--- src/rtl/proc_hdr_serializer_pkg.sv ---
// Shared widths and types for the processor output path: byte bus, header
// container, egress port count and the serializer state encoding.
package proc_hdr_serializer_pkg;

    localparam int BYTE_BUS    = 8;
    localparam int HDR_MAX_LEN = 8;
    localparam int NUM_PORTS   = 4;

    typedef logic [BYTE_BUS-1:0]     byte_t;
    typedef byte_t [HDR_MAX_LEN-1:0] hdr_t;   // byte 0 sits in the low bits
    typedef logic [NUM_PORTS-1:0]    port_t;

    typedef enum logic {
        IDLE = 1'b0,
        SEND = 1'b1
    } ser_state_e;

endpackage

--- src/rtl/proc_drop_counter.sv ---
// Free-running wrap-around event counter with a single increment enable.
module proc_drop_counter #(
    parameter int CNT_W = 32
) (
    input  logic             clk,
    input  logic             rst,
    input  logic             inc_i,
    output logic [CNT_W-1:0] cnt_o
);

    logic [CNT_W-1:0] cnt_q;

    // NOTE: sequential state uses non-blocking assignments only, so every flop
    // samples pre-edge values regardless of process evaluation order.
    always_ff @(posedge clk or negedge rst) begin
        if (!rst) begin
            cnt_q <= '0;
        end else if (inc_i) begin
            cnt_q <= cnt_q + CNT_W'(1);
        end
    end

    assign cnt_o = cnt_q;

endmodule

--- src/rtl/proc_hdr_serializer.sv ---
// Reader side of the one-entry processor output latch: pops a header and its
// port mask, then streams it one byte per beat with SOP/EOP framing.
module proc_hdr_serializer
    import proc_hdr_serializer_pkg::*;
#(
    parameter int HDR_LEN = HDR_MAX_LEN,
    parameter int CNT_W   = 32
) (
    input  logic                 clk,
    input  logic                 rst,
    input  logic                 empty_i,
    input  hdr_t                 pkt_hdr_i,
    input  port_t                out_port_i,
    output logic                 rd_o,
    output logic                 tx_valid_o,
    output byte_t                tx_data_o,
    output logic                 tx_sop_o,
    output logic                 tx_eop_o,
    output port_t                tx_port_o,
    input  port_t                tx_ready_i,
    output logic [CNT_W-1:0]     drop_cnt_o
);

    localparam int IDX_W = (HDR_LEN > 1) ? $clog2(HDR_LEN) : 1;

    ser_state_e                state_q, state_d;
    logic [IDX_W-1:0]          idx_q, idx_d;
    byte_t [HDR_LEN-1:0]       hdr_q, hdr_d;
    port_t                     port_q, port_d;
    logic                      drop_inc;
    logic                      xfer;
    logic                      load;
    logic                      unused_hdr_bits;

    // Bytes at or beyond HDR_LEN are never captured.
    assign unused_hdr_bits = ^pkt_hdr_i;

    // Every selected port must accept in the same cycle; unselected ports are masked.
    assign xfer = tx_valid_o && (&(tx_ready_i | ~tx_port_o));
    assign load = !empty_i && ((state_q == IDLE) || (xfer && tx_eop_o));
    assign rd_o = load;

    // NOTE: the captured header is reset along with the control state so that
    // tx_data_o reads zero out of reset; it is a handful of flops, not a RAM.
    always_ff @(posedge clk or negedge rst) begin
        if (!rst) begin
            state_q <= IDLE;
            idx_q   <= '0;
            hdr_q   <= '0;
            port_q  <= '0;
        end else begin
            state_q <= state_d;
            idx_q   <= idx_d;
            hdr_q   <= hdr_d;
            port_q  <= port_d;
        end
    end

    // NOTE: every variable gets a default at the top of the block so no path
    // leaves it unassigned, which would otherwise infer a latch.
    always_comb begin
        state_d  = state_q;
        idx_d    = idx_q;
        hdr_d    = hdr_q;
        port_d   = port_q;
        drop_inc = 1'b0;
        if (load) begin
            idx_d = '0;
            if (out_port_i != '0) begin
                hdr_d   = pkt_hdr_i[HDR_LEN-1:0];
                port_d  = out_port_i;
                state_d = SEND;
            end else begin
                drop_inc = 1'b1;
                state_d  = IDLE;
            end
        end else if (xfer) begin
            if (tx_eop_o) begin
                idx_d   = '0;
                state_d = IDLE;
            end else begin
                idx_d = idx_q + IDX_W'(1);
            end
        end
    end

    always_comb begin
        tx_valid_o = (state_q == SEND);
        tx_sop_o   = tx_valid_o && (idx_q == '0);
        tx_eop_o   = tx_valid_o && (idx_q == IDX_W'(HDR_LEN - 1));
        tx_port_o  = tx_valid_o ? port_q : '0;
        tx_data_o  = '0;
        for (int i = 0; i < HDR_LEN; i++) begin
            if (idx_q == IDX_W'(i)) begin
                tx_data_o = hdr_q[i];
            end
        end
    end

    proc_drop_counter #(
        .CNT_W (CNT_W)
    ) u_drop_counter (
        .clk   (clk),
        .rst   (rst),
        .inc_i (drop_inc),
        .cnt_o (drop_cnt_o)
    );

endmodule
--- config.mk ---
export PLATFORM = asap7
export DESIGN_NAME = proc_hdr_serializer
export DESIGN_NICKNAME = d
export VERILOG_FILES = /design/src/rtl/proc_hdr_serializer_pkg.sv /design/src/rtl/proc_drop_counter.sv /design/src/rtl/proc_hdr_serializer.sv
export SDC_FILE = /design/constraint.sdc
export NUM_CORES = 1
export LEC_CHECK = 0
export ABC_AREA = 0
export ABC_CLOCK_PERIOD_IN_PS = 330
export BUFFER_PORTS_ARGS = -buffer_cell BUFx2_ASAP7_75t_R
export CAP_MARGIN = 40
export CORE_UTILIZATION = 34
export CORNER = BC
export DETAILED_ROUTE_END_ITERATION = 8
export PLACE_DENSITY = 0.58
export SYNTH_ARGS = -nofsm -noshare
export SYNTH_HDL_FRONTEND = slang
export SYNTH_SLANG_ARGS = --single-unit
--- constraint.sdc ---
# times in ps, capacitances in fF
create_clock -name clk -period 330 [get_ports clk]
set_input_delay 16.5 -clock clk [delete_from_list [all_inputs] [get_ports clk]]
set_output_delay 16.5 -clock clk [all_outputs]
set_load 0.5 [all_outputs]
==> results of run 1 <==
[layout make-up]
class,count,area [um^2]
Clock buffer,11,1.327
Clock inverter,4,0.3208
Fill cell,1150,115.6
Inverter,45,1.968
Multi-Input combinational cell,313,32.21
Sequential cell,104,39.42
Tap cell,110,3.208
Tie cell,104,4.549
Timing Repair Buffer,308,22.70
[sequential cells by signal, indices dropped and copies added, names as in the netlist]
register,cells
hdr_q,64
u_drop_counter.cnt_o,32
port_q,4
idx_q,3
tx_valid_o,1
[routing by layer]
metal | vias to the layer above | wire length (um) | track usage [%]
M6 | 0 | 0 | 0
M4 | 66 | 183 | 2.874
M2 | 3395 | 693 | 17.65
M3 | 355 | 901 | 16.05
M7 | - | 0 | 0
M5 | 0 | 70 | 2.194
M1 | 2315 | - | -
[power by group through the flow]
stage / clock [W] / sequential [W] / combinational, W
2_1_floorplan: 0 / 0.000793 / 0.000693
3_3_place_gp: 0 / 0.000817 / 0.000836
3_5_place_dp: 0 / 0.000817 / 0.000839
4_1_cts: 0.000273 / 0.000805 / 0.000958
5_1_grt: 0.000285 / 0.000815 / 0.00101
6_report: 0.000266 / 0.000804 / 0.000965
[synth_stat cells (all sizes together)]
master / count
INV: 45
AND3: 1
OR3: 34
AO21: 75
DFFASRHQN: 104
AO22: 3
NAND2: 12
AOI21: 1
OA211: 10
OR2: 6
OA22: 4
AND2: 11
BUF: 27
AND4: 2
NOR2: 72
OR5: 11
TIEHI: 1
OAI22: 7
OA33: 1
OAI21: 6
OA21: 5
AO32: 1
OR4: 17
OA222: 3
XNOR2: 31
[logic make-up after synthesis]
group | synth area share [%]
AO/OA/AOI/OAI | 15.60
XOR/XNOR | 6.867
buffers and inverters | 5.697
flip-flops | 51.87
other | 0.05755
AND/OR/NAND/NOR | 19.91
[worst min path at each step]
stage,start,endpoint,slack (ps),cells after the start
6_report,pkt_hdr_i[38],hdr_q[38],2,4
5_1_grt,pkt_hdr_i[0],hdr_q[0],-0.4,4
4_1_cts,pkt_hdr_i[35],hdr_q[35],0.04,4
3_5_place_dp,pkt_hdr_i[47],hdr_q[47],32,2
3_3_place_gp,pkt_hdr_i[57],hdr_q[57],32,2
2_1_floorplan,rst,hdr_q[0],-0.4,0
[critical path: cells and delay by family (launching register included)]
family | cells | cell delay [ps]
buf+inv | 3 | 79
compound gates | 3 | 58
flops | 1 | 46
simple gates | 1 | 37
[repair_timing]
action                    in CTS  in global routing
resized for setup              0                  0
hold buffers                 165                 12
hold endpoints to repair     106                 12
[metrics by stage]
stage / worst slack [ps] / cells / util, %
2_1_floorplan: 90.94 / 593 / -
3_3_place_gp: 84.52 / 807 / 41.19
3_5_place_dp: 80.59 / 807 / 41.19
4_1_cts: 38.40 / 987 / 47.37
5_1_grt: 27.73 / 999 / 47.76
6_report: 38.35 / 999 / 47.76
==> results.cfg, run 1 <==
[die]
ios = 123
dieArea_um2 = 287.3
start_util_pct = 34.34
fp.dieW_um = 16.95
rows = 55
core_area_um2 = 221.3
die_h_um = 16.95

[pwr]
ir_drop_uv = 5929
switching_share_pct = 35.57
power_density_mw_per_mm2 = 19260
p_total_w = 0.002035
p_int_w = 0.001311
pwr-share-clk_pct = 13.1
power_frac_comb_pct = 47.4
p_leak_nw = 50.25
p_sw_w = 0.0007239
p_seq_share_pct = 39.5

[worst_setup_path]
slowest_delay_ps = 46
crit-reg2reg-capture = u_drop_counter.cnt_o[31]
critical_path.cell_chain = BUFx3 > INVx1 > OR3x1 > OA22x2 > OA211x2 > OAI21x1 > BUFx2
crit_path_start_kind = flip-flop
worstPathMaxFanout = 16
r2r-start = u_drop_counter.cnt_o[1]
arrival_ps = 275
startpoint = idx_q[1]
crit_type = flip-flop to output pin
crit_required_ps = 314
setup.worst_path.end = tx_data_o[4]
reg2reg_slack_ps = 76
slowest_stage = DFFASRHQNx1
crit_path_end_kind = output pin
r2r_cells = 5

[placement]
gp_congestion = 0.5762
dp_hpwl_um = 1269
post_dp_cell_area_um2 = 91.15
io_buffers = 122

[global_route]
grt_max_degree = 69
overflow = 0
grt_pass1_vias = 6052
grt_pass1_wl_um = 2944
grt_usage_pct = 7.909

[yosys]
yosysTopAreaCellShare_pct = 51.87
yosysSeqAreaShare_pct = 51.87
netlist_area_um2 = 76.01
postSynthAreaPerCell_um2 = 0.1551
yosysTopAreaCell = DFFASRHQNx1
synth_cell_types = 31
synth_warnings = 1
syn-instance-count = 490
synth_area_leaders = DFFASRHQNx1 52%, AO21x1 8.5%, NOR2x1 8.3%, OR3x1 3.9%, XNOR2x1 3.9%
ys_ff_latch = 104

[drt]
ant_nets = 0
drt_first_pass_iters = 3
wl_per_cell_um = 1.851
drt_iter0_markers = 110
viasPerCell = 6.137
drc_errors = 0
vias = 6131
totalWireLength_um = 1849

[sta]
skew_ps = 4.773
fin_hold_ws_ps = 2.153
drv_slew = 0
setup_viol = 0
rsz0062_at_grt = false
max_freq_mhz = 3429
worstMarginPinSlew_ps = 128.7
fin_crit_ps = 291.7
slew_headroom_pct = 59.80
fin_setup_tns_ps = 0
period_share_pct = 88.38
hold_viol = 0

[cells_and_area]
final_layout_size_suffix_gt1_share_pct = 42.63
mostFrequentLayoutCells = 299 x BUFx2, 104 x DFFASRHQNx1, 104 x TIEHIx1, 74 x AO21x1, 72 x NOR2x1
design_area_um2 = 105.7
finish.net_count = 960
area_growth_pct = 39.07
final_common_cell = BUFx2
insertedDiodeCount = 0

[job]
drv_cap = 0

[clock_network]
cts_max_level = 3
cts_tree = built
clk_latency_ps = 51
cts-root-buf = BUFx4
clk_path_buf_depth = 2
numCtsBuffers = 9
numClockSinks = 104
clkTransAtPathRegs_ps = 24
post-cts-setup-buffers = 0

[outcome]
status = complete, no violations

[hold_path]
hp-class = primary input to flip-flop
Power figures use the tool's default switching activity.
==> inputs of run 2 (changes only) <==
--- a/config.mk
+++ b/config.mk
@@ -11,6 +11,7 @@
 export CAP_MARGIN = 40
 export CORE_UTILIZATION = 34
 export CORNER = BC
+export CTS_BUF_LIST = BUFx2_ASAP7_75t_R BUFx4_ASAP7_75t_R BUFx8_ASAP7_75t_R
 export DETAILED_ROUTE_END_ITERATION = 8
 export PLACE_DENSITY = 0.58
 export SYNTH_ARGS = -nofsm -noshare
==> results.cfg, run 2 (same netlist as run 1, synthesis figures left out) <==
[global_route]
grt_pass1_vias = 6052
grt_usage_pct = 7.909
grt_pass1_wl_um = 2944
grt_max_degree = 69
overflow = 0

[sta]
drv_slew = 0
rsz0062_at_grt = false
slew_headroom_pct = 59.75
skew_ps = 4.129
period_share_pct = 87.90
fin_hold_ws_ps = 2.274
hold_viol = 0
max_freq_mhz = 3448
fin_setup_tns_ps = 0
setup_viol = 0
worstMarginPinSlew_ps = 128.8
fin_crit_ps = 290.1
worst_slack_ps = 39.94

[drt]
viasPerCell = 6.153
ant_nets = 0
vias = 6147
drt_first_pass_iters = 3
totalWireLength_um = 1848
drt_iter0_markers = 106
drc_errors = 0
wl_per_cell_um = 1.850

[hold_path]
hp-class = primary input to flip-flop
hold_path_depth = 4
min_from = pkt_hdr_i[38]
whs_endpoint = hdr_q[38]

[clock_network]
hold_buffers = 165
ctsResizeCount = 0
clkTransAtPathRegs_ps = 23
post-cts-setup-buffers = 0
clk_latency_ps = 50
numClockSinks = 104
cts-root-buf = BUFx4
clk_path_buf_depth = 2
cts_max_level = 3
cts_tree = built
numCtsBuffers = 9

[die]
start_util_pct = 34.34
dieArea_um2 = 287.3
core_area_um2 = 221.3
ios = 123
die_h_um = 16.95
fp.dieW_um = 16.95
rows = 55

[worst_setup_path]
slowest_stage = DFFASRHQNx1
crit_path_end_kind = output pin
r2r-start = tx_valid_o
critical_path.cell_chain = BUFx3 > INVx1 > OR3x1 > OA22x2 > OA211x2 > OAI21x1 > BUFx2
slowest_delay_ps = 45
crit_type = flip-flop to output pin
reg2reg_slack_ps = 75
r2r_cells = 7
crit_path_start_kind = flip-flop
crit_family = buffers and inverters
crit_buf_inv = 3
crit_required_ps = 314
worstPathMaxFanout = 16
crit-reg2reg-capture = hdr_q[47]
arrival_ps = 274

[cells_and_area]
mostFrequentLayoutCells = 299 x BUFx2, 104 x DFFASRHQNx1, 104 x TIEHIx1, 74 x AO21x1, 72 x NOR2x1
largest_reg_flops = 64
fillers = 1152
insertedDiodeCount = 0
area_growth_pct = 38.84
largest-register = hdr_q
finish.net_count = 960
final_common_cell = BUFx2
final_layout_size_suffix_gt1_share_pct = 42.63
fin_util_pct = 47.68

[placement]
gp_congestion = 0.5762
dp_slack_ps = 80.59
dp_hpwl_um = 1269
io_buffers = 122

[pwr]
ir_drop_uv = 5407
p_leak_nw = 50.06
power_density_mw_per_mm2 = 19100

[job]
drv_cap = 0

[outcome]
status = complete, no violations
-- run 2: changes by cell type in the layout (fill, tap and decap cells not counted), sizes merged --
| cell | previous run | this run |
|---|---|---|
| INV | 49 | 50 |
| BUF | 319 | 318 |
-- run 2: layout make-up --
| type | instances | area [um^2] | area share [%] |
|---|---|---|---|
| clock buffer | 10 | 1.094 | 1.036 |
| clock inverter | 5 | 0.3791 | 0.3592 |
| inverter | 45 | 1.968 | 1.865 |
| multi-input combinational | 313 | 32.21 | 30.52 |
| sequential | 104 | 39.42 | 37.36 |
| tap | 110 | 3.208 | 3.040 |
| tie | 104 | 4.549 | 4.311 |
| timing repair buffer | 308 | 22.70 | 21.51 |
-- run 2: layer usage --
layer  wire [um]  track usage [%]  vias to the layer above  part of all wire (%)
M6             0                0                        0                     0
M5            70            2.194                        0                   3.8
M7             0                0                        -                     0
M3           896            16.05                      357                    48
M2           702            17.65                     3409                    38
M1             -                -                     2315                     -
M4           179            2.874                       66                   9.7
-- run 2: report_power, final --
| part | internal (W) | leakage, nW | total (W) | switching (W) |
|---|---|---|---|---|
| sequential | 0.000662 | 11.7 | 0.000805 | 0.000143 |
| combinational | 0.000543 | 37.3 | 0.000965 | 0.000422 |
| clock | 0.0000877 | 1.10 | 0.000246 | 0.000159 |
| total | 0.00129 | 50.1 | 0.00202 | 0.000723 |
-- run 2: how the worst max path moves through the flow --
stage | cells past startpoint | slack [ps] | to | start
global placement | 5 | 85 | u_drop_counter.cnt_o[31] | u_drop_counter.cnt_o[1]
floorplan | 8 | 91 | u_drop_counter.cnt_o[26] | idx_q[0]
global route | 7 | 28 | tx_data_o[4] | idx_q[1]
detailed placement | 5 | 81 | u_drop_counter.cnt_o[27] | u_drop_counter.cnt_o[1]
CTS | 7 | 38 | tx_data_o[4] | idx_q[1]
finish | 7 | 40 | tx_data_o[4] | idx_q[1]
-- run 2: worst reg2reg max path: cells and delay by family (launching register included) --
kind,cells,stage delay (ps)
buffers and inverters,3,74
and+or+nand+nor,2,72
AOI/OAI and AO/OA,2,30
DFF,1,66
-- run 2: stage by stage --
| stage | power (W) | cell area (um^2) | std cells |
|---|---|---|---|
| final | 0.002016 | 105.5 | 999 |
| after floorplan | 0.001486 | 80.51 | 593 |
| after global placement | 0.001653 | 91.15 | 807 |
| after detailed placement | 0.001656 | 91.15 | 807 |
| after global routing | 0.002093 | 105.5 | 999 |
| after CTS | 0.002016 | 104.7 | 987 |
==> inputs of run 3 (changes only) <==
--- a/config.mk
+++ b/config.mk
@@ -6,7 +6,7 @@
 export NUM_CORES = 1
 export LEC_CHECK = 0
 export ABC_AREA = 0
-export ABC_CLOCK_PERIOD_IN_PS = 330
+export ABC_CLOCK_PERIOD_IN_PS = 320
 export BUFFER_PORTS_ARGS = -buffer_cell BUFx2_ASAP7_75t_R
 export CAP_MARGIN = 40
 export CORE_UTILIZATION = 34
==> constraint.sdc (replaced) <==
# times in ps, capacitances in fF
create_clock -name clk -period 320 [get_ports clk]
set_input_delay 16 -clock clk [delete_from_list [all_inputs] [get_ports clk]]
set_output_delay 16 -clock clk [all_outputs]
set_load 0.5 [all_outputs]
==> results.cfg, run 3 (same netlist as run 1, synthesis figures left out) <==
[worst_setup_path]
reg2reg_slack_ps = 66
crit_path_end_kind = output pin
arrival_ps = 280
r2r-start = u_drop_counter.cnt_o[1]
crit_type = flip-flop to output pin
crit_path_start_kind = flip-flop
r2r_cells = 5
worstPathMaxFanout = 16
crit_required_ps = 304
crit-reg2reg-capture = u_drop_counter.cnt_o[31]

[drt]
totalWireLength_um = 1857
drt_first_pass_iters = 4
drt_iter0_markers = 150
drc_errors = 0
ant_nets = 0
vias = 6286
viasPerCell = 6.121
wl_per_cell_um = 1.808

[clock_network]
cts_max_level = 3
cts_tree = built
clk_latency_ps = 51
numClockSinks = 104
clkTransAtPathRegs_ps = 24
cts-root-buf = BUFx4
numCtsBuffers = 9
clk_path_buf_depth = 2

[sta]
rsz0062_at_grt = false
slew_headroom_pct = 56.35
fin_setup_tns_ps = 0
hold_viol = 0
drv_slew = 0
skew_ps = 4.022
fin_crit_ps = 296.1
worst_slack_ps = 23.90
period_share_pct = 92.53
fin_hold_ws_ps = 4.766
max_freq_mhz = 3377
setup_viol = 0
worstMarginPinSlew_ps = 139.7

[global_route]
grt_max_degree = 65
grt_usage_pct = 7.959
grt_pass1_vias = 5992
overflow = 0
grt_pass1_wl_um = 2956

[die]
core_area_um2 = 221.3
start_util_pct = 34.34
fp.dieW_um = 16.95
dieArea_um2 = 287.3
ios = 123
rows = 55
die_h_um = 16.95

[pwr]
power_density_mw_per_mm2 = 20310
pwr-share-clk_pct = 12.2
p_sw_w = 0.0007894
ir_drop_uv = 5374
p_total_w = 0.002192
p_int_w = 0.001402
switching_share_pct = 36.02
p_leak_nw = 51.37
power_frac_comb_pct = 49.9
p_seq_share_pct = 37.9

[cells_and_area]
mostFrequentLayoutCells = 326 x BUFx2, 104 x DFFASRHQNx1, 104 x TIEHIx1, 74 x AO21x1, 72 x NOR2x1
final_layout_size_suffix_gt1_share_pct = 44.38
largest-register = hdr_q
insertedDiodeCount = 0
finish.net_count = 987
area_growth_pct = 41.93
largest_reg_flops = 64
fin_util_pct = 48.74
final_common_cell = BUFx2

[job]
drv_cap = 0

[placement]
dp_slack_ps = 70.96
dp_hpwl_um = 1278
gp_congestion = 0.5647
io_buffers = 122

[hold_path]
whs_endpoint = idx_q[0]
hold_path_depth = 5
min_from = tx_ready_i[0]
hp-class = primary input to flip-flop

[outcome]
status = complete, no violations
==> run 3: cell types whose count changed in the layout (fill, tap and decap cells not counted), sizes merged <==
cell / delta
INV: +1
BUF: +26
CKINVDC: +1
==> run 3: what timing repair did <==
action | 4_1_cts | 5_1_grt
endpoints found under the hold margin | 110 | 55
hold buffers | 165 | 39
resized for setup | 0 | 0
setup buffers | 0 | 0
==> run 3: area by class of cell <==
type	count	area [um^2]
well taps	110	3.208
clock inverters	7	0.8748
flip-flops and latches	104	39.42
clock buffers	9	0.9185
repair buffers	335	24.73
inverters	45	1.968
tie cells	104	4.549
multi-input cells	313	32.21
fillers	1134	113.4
==> run 3: layer usage <==
layer	global-route usage, %	wire length [um]
M2	18.30	684
M3	15.73	919
M4	2.874	195
M5	2.194	56
M6	0	0
M7	0	0
==> run 3: power groups by stage <==
stage	clock (W)	sequential, W	combinational (W)
global route	0.000287	0.000841	0.00115
finish	0.000268	0.000830	0.00109
floorplan	0	0.000818	0.000714
CTS	0.000272	0.000830	0.00106
global placement	0	0.000841	0.000865
detailed placement	0	0.000843	0.000867
==> run 3: worst max path at each step <==
stage                                       start                       end  slack (ps)  cells past startpoint
after floorplan                          idx_q[0]  u_drop_counter.cnt_o[26]          81                      8
after global placement    u_drop_counter.cnt_o[1]  u_drop_counter.cnt_o[27]          75                      5
after detailed placement  u_drop_counter.cnt_o[0]  u_drop_counter.cnt_o[31]          71                      5
after CTS                                idx_q[1]              tx_data_o[4]          23                      7
after global routing                     idx_q[1]              tx_data_o[4]          13                      7
final                                    idx_q[1]              tx_data_o[4]          24                      7
==> run 3: worst max-delay path, cell delays in order (launching register included) <==
cell and delay, ps:
DFFASRHQNx1 46, BUFx3 28, INVx1 39, OR3x1 38, OA22x2 23, OA211x2 29
OAI21x1 7, BUFx2 14
==> run 3: metrics by stage <==
stage | area, um^2 | std cells
5_1_grt | 107.9 | 1027
6_report | 107.9 | 1027
2_1_floorplan | 80.51 | 593
3_5_place_dp | 91.21 | 807
4_1_cts | 105.0 | 988
3_3_place_gp | 91.21 | 807
